**config.mk**
```make
export PLATFORM = ihp-sg13g2
export DESIGN_NAME = instr_encoder
export DESIGN_NICKNAME = d
export VERILOG_FILES = /design/src/rtl/instr_encoder_pkg.sv /design/src/rtl/instr_pack.sv /design/src/rtl/instr_encoder.sv
export SDC_FILE = /design/constraint.sdc
export NUM_CORES = 1
export LEC_CHECK = 0
export ABC_AREA = 1
export BUFFER_PORTS_ARGS = -buffer_cell sg13g2_buf_1
export CAP_MARGIN = 10
export CORE_MARGIN = 20
export CORE_UTILIZATION = 46
export CTS_CLUSTER_DIAMETER = 100
export DETAILED_ROUTE_END_ITERATION = 8
export PLACE_DENSITY = 0.84
export SYNTH_ARGS = -nofsm -noshare
export SYNTH_HDL_FRONTEND = slang
export SYNTH_HIERARCHICAL = 1
export SYNTH_SLANG_ARGS = --single-unit
```
**constraint.sdc**
```tcl
create_clock -name clk -period 1.3 [get_ports clk]
set_clock_uncertainty 0.2 [all_clocks]
set_input_delay 0.195 -clock clk [delete_from_list [all_inputs] [get_ports clk]]
set_output_delay 0.195 -clock clk [all_outputs]
set_load 0.01 [all_outputs]
```
**src/rtl/instr_encoder_pkg.sv**
```systemverilog
// Shared opcode codes, encoder FSM states and MIPS field positions.
// Used by the program loader (instr_encoder) and its packer.
package instr_encoder_pkg;

    // MIPS primary opcodes
    localparam logic [5:0] OP_R     = 6'h00;
    localparam logic [5:0] OP_J     = 6'h02;
    localparam logic [5:0] OP_JAL   = 6'h03;
    localparam logic [5:0] OP_BEQ   = 6'h04;
    localparam logic [5:0] OP_BNE   = 6'h05;
    localparam logic [5:0] OP_ADDI  = 6'h08;
    localparam logic [5:0] OP_ADDIU = 6'h09;
    localparam logic [5:0] OP_SLTI  = 6'h0A;
    localparam logic [5:0] OP_ANDI  = 6'h0C;
    localparam logic [5:0] OP_ORI   = 6'h0D;
    localparam logic [5:0] OP_XORI  = 6'h0E;
    localparam logic [5:0] OP_LUI   = 6'h0F;
    localparam logic [5:0] OP_LW    = 6'h23;
    localparam logic [5:0] OP_SW    = 6'h2B;

    // Pipeline stage codes
    localparam logic [2:0] STATE_IF  = 3'd0;
    localparam logic [2:0] STATE_ID  = 3'd1;
    localparam logic [2:0] STATE_EX  = 3'd2;
    localparam logic [2:0] STATE_MEM = 3'd3;
    localparam logic [2:0] STATE_WB  = 3'd4;

    // Loader FSM states
    typedef enum logic [1:0] {
        ENC_IDLE,
        ENC_LOAD,
        ENC_WRITE,
        ENC_DONE
    } enc_state_t;

    // Field LSB positions within the 32-bit word
    localparam int OP_LSB    = 26;
    localparam int RS_LSB    = 21;
    localparam int RT_LSB    = 16;
    localparam int RD_LSB    = 11;
    localparam int SHAMT_LSB = 6;
    localparam int FUNC_LSB  = 0;
    localparam int IMM_LSB   = 0;
    localparam int TGT_LSB   = 0;

    typedef struct packed {
        logic [5:0]  opcode;
        logic [4:0]  rs;
        logic [4:0]  rt;
        logic [4:0]  rd;
        logic [15:0] imm;
        logic [5:0]  func;
        logic [25:0] jump_target;
    } instr_fields_t;

    function automatic logic is_legal_op(input logic [5:0] op);
        unique case (op)
            OP_R, OP_J, OP_JAL, OP_BEQ, OP_BNE,
            OP_ADDI, OP_ADDIU, OP_SLTI, OP_ANDI,
            OP_ORI, OP_XORI, OP_LUI, OP_LW, OP_SW:
                is_legal_op = 1'b1;
            default:
                is_legal_op = 1'b0;
        endcase
    endfunction

endpackage

```
**src/rtl/instr_pack.sv**
```systemverilog
// Combinational field-to-word packer for R, I and J formats.
// Fields not used by the selected format are ignored.
module instr_pack
    import instr_encoder_pkg::*;
(
    input  instr_fields_t fields,
    output logic [31:0]   word
);

    logic is_r;
    logic is_j;

    assign is_r = (fields.opcode == OP_R);
    assign is_j = (fields.opcode == OP_J) || (fields.opcode == OP_JAL);

    // Place each field at its format position; shamt stays zero
    always_comb begin
        word = '0;
        word[OP_LSB +: 6] = fields.opcode;
        unique case (1'b1)
            is_r: begin
                word[RS_LSB +: 5]   = fields.rs;
                word[RT_LSB +: 5]   = fields.rt;
                word[RD_LSB +: 5]   = fields.rd;
                word[FUNC_LSB +: 6] = fields.func;
            end
            is_j: begin
                word[TGT_LSB +: 26] = fields.jump_target;
            end
            default: begin
                word[RS_LSB +: 5]   = fields.rs;
                word[RT_LSB +: 5]   = fields.rt;
                word[IMM_LSB +: 16] = fields.imm;
            end
        endcase
    end

endmodule

```
**src/rtl/instr_encoder.sv**
```systemverilog
// Program loader: packs field tuples and writes them to consecutive imem words.
// Optional ILLEGAL_OP_CHECK_EN stops the load on an opcode outside the table.
module instr_encoder
    import instr_encoder_pkg::*;
#(
    parameter int ADDR_W = 8
) (
    input  logic              clk,
    input  logic              reset,
    input  logic              start,
    input  logic              in_valid,
    output logic              in_ready,
    input  logic              in_last,
    input  logic [5:0]        opcode,
    input  logic [4:0]        rs,
    input  logic [4:0]        rt,
    input  logic [4:0]        rd,
    input  logic [15:0]       imm,
    input  logic [5:0]        func,
    input  logic [25:0]       jump_target,
    output logic              mem_we,
    output logic [ADDR_W-1:0] mem_addr,
    output logic [31:0]       mem_wdata,
    output logic [ADDR_W:0]   count,
    output logic              done,
`ifdef ILLEGAL_OP_CHECK_EN
    output logic              overflow,
    output logic              illegal_op
`else
    output logic              overflow
`endif
);

    enc_state_t    state;
    enc_state_t    state_next;
    instr_fields_t fields;
    logic [31:0]   word;
    logic          accept;
    logic          bad_op;
    logic          last_q;
    logic          at_top;
    logic          full;

    assign fields = '{
        opcode:      opcode,
        rs:          rs,
        rt:          rt,
        rd:          rd,
        imm:         imm,
        func:        func,
        jump_target: jump_target
    };

    instr_pack u_pack (
        .fields (fields),
        .word   (word)
    );

    assign in_ready = (state == ENC_LOAD);
    assign accept   = in_valid && in_ready;
    assign at_top   = &mem_addr;
    assign full     = count[ADDR_W];

`ifdef ILLEGAL_OP_CHECK_EN
    assign bad_op = !is_legal_op(opcode);
`else
    assign bad_op = 1'b0;
`endif

    // State register
    always_ff @(posedge clk) begin
        if (reset) state <= ENC_IDLE;
        else       state <= state_next;
    end

    // Next-state logic
    always_comb begin
        state_next = state;
        unique case (state)
            ENC_IDLE: begin
                if (start) state_next = ENC_LOAD;
            end
            ENC_LOAD: begin
                if (accept) state_next = bad_op ? ENC_DONE : ENC_WRITE;
            end
            ENC_WRITE: begin
                if (start)                 state_next = ENC_LOAD;
                else if (last_q || at_top) state_next = ENC_DONE;
                else                       state_next = ENC_LOAD;
            end
            ENC_DONE: begin
                if (start) state_next = ENC_LOAD;
            end
            default: state_next = ENC_IDLE;
        endcase
    end

    // Address, count, write strobe and status flags
    always_ff @(posedge clk) begin
        if (reset) begin
            mem_we    <= 1'b0;
            mem_addr  <= '0;
            mem_wdata <= '0;
            count     <= '0;
            done      <= 1'b0;
            overflow  <= 1'b0;
            last_q    <= 1'b0;
`ifdef ILLEGAL_OP_CHECK_EN
            illegal_op <= 1'b0;
`endif
        end else begin
            mem_we <= accept && !bad_op;
            unique case (state)
                ENC_IDLE: begin
                    if (start) begin
                        mem_addr <= '0;
                        count    <= '0;
                        done     <= 1'b0;
                        overflow <= 1'b0;
                    end
                end
                ENC_LOAD: begin
                    if (start) begin
                        mem_addr <= '0;
                        count    <= '0;
                    end
                    if (accept && !bad_op) begin
                        mem_wdata <= word;
                        last_q    <= in_last;
                    end
                    if (accept && bad_op) begin
                        done <= 1'b1;
`ifdef ILLEGAL_OP_CHECK_EN
                        illegal_op <= 1'b1;
`endif
                    end
                end
                ENC_WRITE: begin
                    if (start) begin
                        mem_addr <= '0;
                        count    <= '0;
                    end else begin
                        count <= count + (ADDR_W+1)'(1);
                        if (last_q || at_top) done <= 1'b1;
                        else mem_addr <= mem_addr + ADDR_W'(1);
                    end
                end
                ENC_DONE: begin
                    if (start) begin
                        mem_addr <= '0;
                        count    <= '0;
                        done     <= 1'b0;
                        overflow <= 1'b0;
`ifdef ILLEGAL_OP_CHECK_EN
                        illegal_op <= 1'b0;
`endif
                    end else if (in_valid && full) begin
                        overflow <= 1'b1;
                    end
                end
                default: ;
            endcase
        end
    end

endmodule

```
* After elaboration in Yosys (flattened, before gate mapping)
Index checks and enable logic that the tools add are counted.
** Storage, ports and cells
- Bits of input ports :: 74
- Flip-flop bits (word level) :: 55
** Cells by class
- Eq/ne operators :: 13
- Mux-type cells :: 22
- $add $sub $neg :: 2
- Bitwise logic cells :: 1
- Reduce and logical (&&, ||, !) cells :: 15
** Operators by type and width (number)
- $pmux W15 S2 :: 1
- $mux W8 :: 3
- $mux W9 :: 2
- $pmux W9 S2 :: 1
- $pmux W8 S2 :: 1
- $eq A6 B2 Y1 const B :: 2
- $pmux W6 S2 :: 1
- $pmux W5 S2 :: 1
- $add A9 B1 Y9 const B :: 1
- $add A8 B1 Y8 const B :: 1
- $mux W2 :: 4
- $reduce_and A8 Y1 :: 1
- $logic_not A6 Y1 :: 1
- $ne A2 B1 Y1 const B :: 3
- $ne A2 B2 Y1 const B :: 3
- $ne A3 B3 Y1 const B :: 2
- $pmux W2 S3 :: 1
- $reduce_and A2 Y1 :: 3
- $mux W1 :: 5
- $eq A2 B2 Y1 const B :: 2
- $pmux W1 S2 :: 2
- $reduce_and A4 Y1 :: 1
- $reduce_and A3 Y1 :: 1
- $reduce_or A3 Y1 :: 1
- other kinds (7) :: 9

* Longest topological paths before layout
Gate-level depths: netlist (run 1).
- Word-level depth :: 5
- Mapped depth :: 8
- Mapped depth without buffers :: 8

* Hierarchy
Netlist (run 1), hierarchy kept.
** By module, submodules not included
- instr_encoder :: cells an instance 272, area an instance 4414.4 µm², instances 1, seq. area each 2694.4 µm²
- instr_pack :: cells an instance 148, area an instance 1154.0 µm², instances 1, seq. area each 0.0 µm²

* Least setup slack after synthesis (run 1)
OpenSTA, ideal clock, no wires.
- Path kind :: register to register
- Start point :: register mem_addr[0]
- End point :: register mem_addr[0]
- Buffers on the path :: 0
- Arrival time :: 1006 ps
- Cell stages (with the launch flop) :: 8
- Library setup time :: 121 ps
- Data required time :: 979 ps
- Setup slack :: -27 ps
- Path through :: dfrbpq_1 nand3_1 nor3_2 nand4_1 nand3_1 nand2_2 nand2_1 nor2b_1
** On the way
- Cells in the longest elaborated chain, start to end :: 4
- Elaborated cells on any way between the ends :: 8
** Ends and longest elaborated chain
- start: declaration :: RTL line instr_encoder.sv:22 : output logic [ADDR_W-1:0] mem_addr,
- start signal: assignment :: RTL line instr_encoder.sv:145 : else mem_addr <= mem_addr + ADDR_W'(1);
- $add A8 B1 Y8 or $reduce_and A8 Y1 (tied branches) :: RTL line instr_encoder.sv:145, instr_encoder.sv:61
- $mux W8 or $logic_or A1 B1 Y1 (tied branches) :: RTL line instr_encoder.sv:144 : if (last_q || at_top) done <= 1'b1;
- $mux W8 or $ne A3 B3 Y1 (tied branches)
- $pmux W8 S2 or $reduce_and A2 Y1 (tied branches)
Parallel ways exist; a longest one is shown, timed or not. The select of a mux whose other input is x is not followed.
A chain may end at the register's enable or synchronous reset.

* Final worst setup path (run 1)
- Start point :: register mem_addr[2]
- End point :: register mem_addr[2]
Same word-level chain as after synthesis.

==> results of run 1 <==
[power by group]
| group | total, mW | switching (mW) | internal, mW |
|---|---|---|---|
| sequential | 2.37 | 0.0180 | 2.35 |
| clock | 0.698 | 0.387 | 0.310 |
| combinational | 0.348 | 0.196 | 0.152 |
[critical path, delay by kind of cell, from the launching register on]
kind,cells,cell delay [ns]
and+or+nand+nor,5,0.58
DFF,1,0.20
buffers and inverters,1,0.11
AOI/OAI and AO/OA,1,0.09
[area by class of cell]
cell class	instances	area (µm²)
inverter	82	446
multi-input combinational	259	2240
clock inverter	1	5.44
tie	55	399
sequential	55	2700
fill	615	3930
clock buffer	15	174
timing repair buffer	195	1680
[cells by family after synthesis]
group                  after synthesis  share of synthesized area (%)
AO/OA/AOI/OAI                       71                           11.8
XOR/XNOR                             2                          0.521
buffers and inverters              105                           11.8
flip-flops                          55                           48.4
other                                1                          0.130
AND/OR/NAND/NOR                    186                           27.3
[final timing paths]
check	start	slack, ns	cells after the start	end
hold reg to reg	overflow$_SDFFE_PP0P_	0.10	2	overflow$_SDFFE_PP0P_
setup / recovery	mem_addr[2]$_SDFFE_PP0P_	-0.02	7	mem_addr[2]$_SDFFE_PP0P_
hold / removal	rs[4]	0.01	5	mem_wdata[25]$_SDFFE_PP0P_
setup reg to reg	mem_addr[2]$_SDFFE_PP0P_	-0.02	7	mem_addr[2]$_SDFFE_PP0P_
[cells in the final DEF (no fill, tap or decap), drive strengths merged]
master,synthesis,routed
a21oi,18,18
a221oi,2,2
a22oi,2,2
and3,1,1
buf,23,190
dfrbpq,55,55
dlygate4sd3,0,20
inv,82,83
nand2,84,84
nand2b,6,6
nand3,28,28
nand3b,1,1
nand4,3,3
nor2,31,31
nor2b,4,4
nor3,28,28
o21ai,49,49
tiehi,1,55
xor2,2,2
[layer usage]
| layer | up-vias | wire, µm |
|---|---|---|
| Metal4 | 0 | 1000 |
| Metal2 | 1446 | 7510 |
| Metal5 | - | 0 |
| Metal3 | 157 | 5440 |
| Metal1 | 1787 | - |
[sequential cells by signal, summed over array words and instances (netlist names)]
name	cells
state	2
last_q	1
overflow	1
mem_addr	8
done	1
count	9
mem_wdata	32
mem_we	1
[metrics by stage]
step / hold WS [ns] / cells / power [mW]
after floorplan: 0.0537 / 474 / 2.56
after global placement: 0.0833 / 620 / 2.69
after detailed placement: 0.0901 / 621 / 2.70
after CTS: 0.000116 / 658 / 3.43
after global routing: 0.00306 / 662 / 3.53
final: 0.0126 / 662 / 3.41
[timing repair]
item	CTS	global route
endpoints found under the hold margin	17	1
hold buffers	19	1
setup buffers	2	3
gates resized for setup	4	7
pin swaps	2	6
setup endpoints to repair	10	41
==> impl_metrics.json, run 1 <==
{
  "worstSetupPathType": "reg -> reg",
  "seq_area_frac_synth_pct": 48.4,
  "cts_buffer_depth": 2,
  "rsz0062_at_grt": "yes",
  "hpwl_mm": 11.1,
  "crit_top_cell": "nand3_1",
  "vias": 3390,
  "drive_above_1_share_pct": 6.80,
  "cts_sinks": 55,
  "post-place-ws_ns": -0.168,
  "area_delta_synth_final_pct": 37.4,
  "crit_fanout": 3,
  "slew-limit-headroom_pct": 92.9,
  "period_minus_slack_ns": 1.32,
  "peakVddDrop_uv": 5510,
  "cts_root_buffer": "buf_4",
  "synth_seq_cells": 55,
  "end_kind": "flip-flop",
  "grtUsageTotal_pct": 8.47,
  "worst_slack_ns": -0.0176,
  "dpl-instance-area_mm2": 0.00705,
  "die_y_um": 150,
  "grt_pass1_vias": 3232,
  "worstPathCellList": "nand3_1, nor3_2, nand4_1, nand3_1, buf_2, nand3_1, a21oi_2",
  "metal2_usage_pct": 23.3,
  "pin_count": 127,
  "use_metal4_pct": 0.708,
  "yosysWarnings": 4,
  "place.gp.congestion": 0.578,
  "worst_pin_slew_ns": 0.179,
  "synthTopCellsByArea": "dfrbpq_1, nand2_1, inv_1",
  "clk_transition_reported_paths_ns": 0.05,
  "antenna_found_initial": 0,
  "critPathArrivalTime_ns": 1.23,
  "rows": 28,
  "status": "finished with violations",
  "synth.distinct_cells": 23,
  "grt_max_degree": 9,
  "wl_mm": 14.0,
  "metal3_usage_pct": 11.4,
  "gr-total-overflow": 0,
  "die_width_um": 150,
  "drv_slew": 0,
  "hold_violations": 0,
  "vias_per_cell": 5.12,
  "htreeDepth": 3,
  "ant_nets": 0,
  "period_share_pct": 101,
  "required_ns": 1.21,
  "hold_path.class": "in -> reg",
  "crit_path_top_delay_cell": "dfrbpq_2",
  "diodes": 0,
  "utilization_pct": 66.1,
  "power.leakage_nw": 279,
  "critical_path.max_stage_delay_ns": 0.20,
  "start_util_pct": 48.1,
  "nets": 731,
  "wl_per_cell_um": 21.1,
  "cts_buffers": 9,
  "yosys-top-cells-count": "inv_1, nand2_1, dfrbpq_1",
  "first_pass_iters": 5,
  "synthesis.area_mm2": 0.00557,
  "core_mm2": 0.0116,
  "final.setup.tns_ns": -0.0302,
  "avgSynthCellArea_um2": 13.3,
  "synth_top_cell_by_area": "dfrbpq_1",
  "tapCellCount": 0,
  "violations": "negative setup slack",
  "netlist.area_leader.share_pct": 48.4,
  "fin_area_mm2": 0.00765,
  "fmax_mhz": 759,
  "drtIter0Drc": 236,
  "synth_ff_type": "dfrbpq_1",
  "drv_cap": 0,
  "powerDensity_mw_per_mm2": 446,
  "synthCells": 420,
  "busiest_layer": "Metal2",
  "cts_tree": "done",
  "drc_errors": 0,
  "clock_latency_ns": 0.24,
  "finalSetupViolations": 2,
  "cp-start-kind": "flip-flop",
  "dieArea_mm2": 0.0225,
  "grt_pass1_wl_mm": 21.2,
  "drv_fanout": 0,
  "numPortBuffers": 126
}
Note: power is estimated with default switching activity, not from simulation.
==> run 2, diff against run 1 <==
--- a/config.mk
+++ b/config.mk
@@ -12,7 +12,8 @@
 export CORE_UTILIZATION = 46
 export CTS_CLUSTER_DIAMETER = 100
 export DETAILED_ROUTE_END_ITERATION = 8
-export PLACE_DENSITY = 0.84
+export PLACE_DENSITY = 0.78
+export SKIP_CTS_REPAIR_TIMING = 1
 export SYNTH_ARGS = -nofsm -noshare
 export SYNTH_HDL_FRONTEND = slang
 export SYNTH_HIERARCHICAL = 1
==> impl_metrics.json, run 2 (synthesis results as in run 1) <==
{
  "hold-path-endpoint": "mem_wdata[22]$_SDFFE_PP0P_",
  "rsz0062_at_grt": "yes",
  "layout.area.seq_mm2": 0.00270,
  "power_switching_mw": 0.583,
  "fillerInstances": 616,
  "pwr-share-seq_pct": 70.0,
  "largestRegisters": "mem_wdata: 32 flops, count: 9 flops, mem_addr: 8 flops",
  "htreeDepth": 3,
  "finalSetupViolations": 6,
  "period_share_pct": 103,
  "power.leakage_nw": 281,
  "cts_root_buffer": "buf_4",
  "worst_pin_slew_ns": 0.181,
  "powerDensity_mw_per_mm2": 446,
  "cts_buffer_depth": 2,
  "pin_count": 127,
  "tapCellCount": 0,
  "worstSetupPathType": "reg -> reg",
  "r2r-start": "mem_addr[0]$_SDFFE_PP0P_",
  "top_register": "mem_wdata",
  "wl_per_cell_um": 20.9,
  "grt_pass1_wl_mm": 20.3,
  "dpl-instance-area_mm2": 0.00712,
  "worstHoldPathCells": 5,
  "r2r_end": "mem_addr[0]$_SDFFE_PP0P_",
  "route.metal3.wl_mm": 5.24,
  "drive_above_1_share_pct": 8.37,
  "cp-start-kind": "flip-flop",
  "dp_cells": 624,
  "dieArea_mm2": 0.0225,
  "status": "finished with violations",
  "fmax_mhz": 744,
  "numPortBuffers": 126,
  "nets": 726,
  "grt_max_degree": 9,
  "hpwl_mm": 11.3,
  "crit_fanout": 3,
  "min_from": "rs[1]",
  "worst_slack_ns": -0.0434,
  "end_kind": "flip-flop",
  "rows": 28,
  "area_delta_synth_final_pct": 36.2,
  "vias_per_cell": 4.96,
  "clk_transition_reported_paths_ns": 0.06,
  "top_layer_used": "Metal5",
  "drv_cap": 0,
  "wl_mm": 13.7,
  "largest_register_ffs": 32,
  "die_width_um": 150,
  "slew-limit-headroom_pct": 92.8,
  "required_ns": 1.22,
  "hold_path.class": "in -> reg",
  "cts_sinks": 55,
  "p_clk_share_pct": 20.1,
  "layout.cells.non_filler": 657,
  "drc_errors": 0,
  "cts_buffers": 9,
  "final_cell_mix": "buf_1, inv_1, nand2_1",
  "core_mm2": 0.0116,
  "wl_metal2_mm": 7.89,
  "ant_nets": 0,
  "wl_metal4_um": 562,
  "drtIter0Drc": 203,
  "layout_commonest_cell": "buf_1",
  "holdWs_ns": -0.00143,
  "period_minus_slack_ns": 1.34,
  "clock_latency_ns": 0.23,
  "utilization_pct": 65.5,
  "post-place-ws_ns": -0.00796,
  "peakVddDrop_uv": 7050,
  "gr-total-overflow": 0,
  "die_y_um": 150,
  "power_frac_comb_pct": 10.0,
  "fin_area_mm2": 0.00759,
  "antenna_found_initial": 0,
  "p_int_mw": 2.80,
  "grtUsageTotal_pct": 8.10,
  "diodes": 0,
  "cts_tree": "done",
  "multi_input_area_mm2": 0.00226,
  "p_sw_share_pct": 17.2,
  "final.setup.tns_ns": -0.0834,
  "hold_violations": 1,
  "first_pass_iters": 4,
  "rrSetupSlack_ns": -0.04,
  "drv_fanout": 0,
  "drv_slew": 0,
  "start_util_pct": 48.1,
  "grt_pass1_vias": 3175,
  "place.gp.congestion": 0.570,
  "r2r.worst_path.cells": 8,
  "violations": "negative hold slack, negative setup slack",
  "vias": 3262,
  "critPathArrivalTime_ns": 1.26,
  "p_total_mw": 3.38
}
[run 2: changes by cell type in the layout (fill, tap and decap cells not counted), moves of 2 or more]
cell,before,now
nand2_1,80,78
buf_4,16,20
nand2_2,4,6
dlygate4sd3_1,20,9
[run 2: worst max path at each step]
stage | start | to | slack (ns) | depth (start not counted)
floorplan | mem_addr[1]$_SDFFE_PP0P_ | mem_addr[0]$_SDFFE_PP0P_ | -0.006 | 7
global placement | opcode[4] | mem_wdata[16]$_SDFFE_PP0P_ | 0.04 | 9
detailed placement | opcode[4] | mem_wdata[18]$_SDFFE_PP0P_ | -0.008 | 9
CTS | mem_addr[2]$_SDFFE_PP0P_ | mem_addr[2]$_SDFFE_PP0P_ | -0.02 | 7
global route | mem_addr[2]$_SDFFE_PP0P_ | mem_addr[0]$_SDFFE_PP0P_ | -0.14 | 8
finish | mem_addr[0]$_SDFFE_PP0P_ | mem_addr[0]$_SDFFE_PP0P_ | -0.04 | 8
[run 2: routing by layer]
| layer | track usage (%) | up-vias |
|---|---|---|
| Metal5 | 0 | - |
| Metal4 | 0.146 | 2 |
| Metal3 | 11.0 | 116 |
| Metal2 | 22.7 | 1376 |
| Metal1 | - | 1768 |
[run 2: power by group through the flow]
stage               Sequential, mW  Clock [mW]  Combinational [mW]
floorplan                     2.41           0               0.152
global placement              2.40           0               0.295
detailed placement            2.40           0               0.304
CTS                           2.37       0.694               0.306
global route                  2.37       0.753               0.381
finish                        2.37       0.679               0.337
[run 2: layout make-up]
class,instances,area share (%)
multi-input combinational,259,29.8
inverter,82,5.88
tie,55,5.26
sequential,55,35.6
clock inverter,1,0.0718
timing repair buffer,190,21.1
clock buffer,15,2.30
[run 2: worst max-delay path: stages, from the launching register on]
cell      delay [ns]
dfrbpq_2        0.19
nand3_1         0.13
nor3_2          0.11
nand4_1         0.16
nand2_1         0.12
buf_1           0.10
nor2_2          0.03
o21ai_1         0.12
nor2b_2         0.06
==> run 3, diff against run 2 <==
--- a/config.mk
+++ b/config.mk
@@ -9,10 +9,10 @@
 export BUFFER_PORTS_ARGS = -buffer_cell sg13g2_buf_1
 export CAP_MARGIN = 10
 export CORE_MARGIN = 20
-export CORE_UTILIZATION = 46
+export CORE_UTILIZATION = 51
 export CTS_CLUSTER_DIAMETER = 100
 export DETAILED_ROUTE_END_ITERATION = 8
-export PLACE_DENSITY = 0.78
+export PLACE_DENSITY = 0.82
 export SKIP_CTS_REPAIR_TIMING = 1
 export SYNTH_ARGS = -nofsm -noshare
 export SYNTH_HDL_FRONTEND = slang
==> constraint.sdc (replaced) <==
create_clock -name clk -period 1.4 [get_ports clk]
set_clock_uncertainty 0.2 [all_clocks]
set_input_delay 0.21 -clock clk [delete_from_list [all_inputs] [get_ports clk]]
set_output_delay 0.21 -clock clk [all_outputs]
set_load 0.01 [all_outputs]
==> impl_metrics.json, run 3 (synthesis results as in run 1) <==
{
  "pin_count": 127,
  "layout.area.seq_mm2": 0.00270,
  "crit_top_cell": "nand3_1",
  "peakVddDrop_uv": 4280,
  "numPortBuffers": 126,
  "vias_per_cell": 5.03,
  "fmax_mhz": 736,
  "crit_fanout": 5,
  "place.gp.congestion": 0.598,
  "gr-total-overflow": 0,
  "layout_commonest_cell": "buf_1",
  "finalSetupViolations": 0,
  "largestRegisters": "mem_wdata: 32 flops, count: 9 flops, mem_addr: 8 flops",
  "grtUsageTotal_pct": 8.37,
  "rows": 26,
  "area_delta_synth_final_pct": 31.4,
  "worstHoldPathCells": 5,
  "antenna_found_initial": 0,
  "drv_slew": 0,
  "drv_cap": 0,
  "ant_nets": 0,
  "dp_cells": 614,
  "layout.cells.non_filler": 638,
  "min_from": "rs[1]",
  "wl_mm": 13.2,
  "drc_errors": 0,
  "worst_pin_slew_ns": 0.221,
  "rrSetupSlack_ns": 0.04,
  "hold-path-endpoint": "mem_wdata[22]$_SDFFE_PP0P_",
  "slew-limit-headroom_pct": 91.2,
  "crit_family": "simple AND/OR/NAND/NOR gates",
  "dieArea_mm2": 0.0209,
  "grt_max_degree": 9,
  "start_util_pct": 54.4,
  "final.setup.tns_ns": 0,
  "htreeDepth": 3,
  "critPathBufInv": 0,
  "hold_path.class": "in -> reg",
  "clock_latency_ns": 0.23,
  "status": "complete, no violations",
  "r2r_end": "count[8]$_SDFFE_PP0P_",
  "cts_root_buffer": "buf_4",
  "critical_path.max_stage_delay_ns": 0.22,
  "nets": 713,
  "fillerInstances": 550,
  "drv_fanout": 0,
  "power.leakage_nw": 207,
  "r2r.worst_path.cells": 7,
  "core_mm2": 0.0102,
  "largest_register_ffs": 32,
  "grt_pass1_wl_mm": 19.9,
  "cp-start-kind": "flip-flop",
  "final_cell_mix": "buf_1, inv_1, nand2_1",
  "rsz0062_at_grt": "yes",
  "worstSetupPathType": "reg -> reg",
  "r2r-start": "count[1]$_SDFFE_PP0P_",
  "diodes": 0,
  "cts_buffer_depth": 2,
  "top_register": "mem_wdata",
  "clk_transition_reported_paths_ns": 0.05,
  "period_minus_slack_ns": 1.36,
  "required_ns": 1.30,
  "end_kind": "flip-flop",
  "vias": 3212,
  "die_width_um": 144,
  "drtIter0Drc": 215,
  "wl_per_cell_um": 20.6,
  "hpwl_mm": 11.0,
  "cts_sinks": 55,
  "die_y_um": 144,
  "hold_violations": 0,
  "powerDensity_mw_per_mm2": 417,
  "first_pass_iters": 4,
  "period_share_pct": 97.1,
  "multi_input_area_mm2": 0.00223,
  "cts_tree": "done",
  "cts_buffers": 9,
  "worstPathCellList": "nand3_1, nand2b_2, nor2_2, nand3_1, nor3_1, nand2b_1, a21oi_1",
  "critPathArrivalTime_ns": 1.26,
  "tapCellCount": 0,
  "drive_above_1_share_pct": 5.02,
  "grt_pass1_vias": 3113,
  "crit_path_top_delay_cell": "dfrbpq_2"
}
run 3: power breakdown:
part / total (mW) / switching, mW / internal, mW
Combinational: 0.292 / 0.175 / 0.117
Sequential: 2.20 / 0.0164 / 2.18
Clock: 0.558 / 0.318 / 0.239
run 3: cell type report:
class,instances,share of cell area (%)
Sequential cell,55,36.9
Multi-Input combinational cell,259,30.5
Timing Repair Buffer,177,19.2
Inverter,82,6.10
Tie cell,55,5.45
Clock buffer,9,1.79
Clock inverter,1,0.0744
run 3: worst max path at each step:
stage / to / cells past startpoint / startpoint
after floorplan: mem_addr[0]$_SDFFE_PP0P_ / 7 / mem_addr[0]$_SDFFE_PP0P_
after CTS: count[8]$_SDFFE_PP0P_ / 7 / count[1]$_SDFFE_PP0P_
after global placement: count[8]$_SDFFE_PP0P_ / 7 / count[1]$_SDFFE_PP0P_
after global routing: mem_wdata[2]$_SDFFE_PP0P_ / 8 / state[0]$_SDFFE_PP0P_
after detailed placement: count[8]$_SDFFE_PP0P_ / 7 / count[1]$_SDFFE_PP0P_
final: count[8]$_SDFFE_PP0P_ / 7 / count[1]$_SDFFE_PP0P_
run 3: metrics by stage:
step	worst slack (ns)	cell area [µm²]	utilization [%]	hold WS, ns	total power [mW]
floorplan	0.0727	5960	-	0.0687	2.38
global placement	0.107	6970	68.1	0.0850	2.49
detailed placement	0.0475	6970	68.1	0.0886	2.50
CTS	0.0304	7100	69.4	-0.0689	3.05
global route	-0.0360	7320	71.5	0.0179	3.15
finish	0.0407	7320	71.5	0.0272	3.05
run 3: per-layer routing:
layer   vias up  part of all wire (%)  global-route usage (%)  routed length, µm
Metal4        0                   5.5                   0.175                719
Metal5        -                     0                       0                  0
Metal3      101                    41                    12.6               5370
Metal2     1369                    54                    21.8               7060
Metal1     1742                     -                       -                  -
run 3: worst reg2reg max path, stage delays in order, from the launching register on:
cell,delay [ns]
dfrbpq_2,0.22
nand3_1,0.14
nand2b_2,0.18
nor2_2,0.09
nand3_1,0.15
nor3_1,0.12
nand2b_1,0.08
a21oi_1,0.07
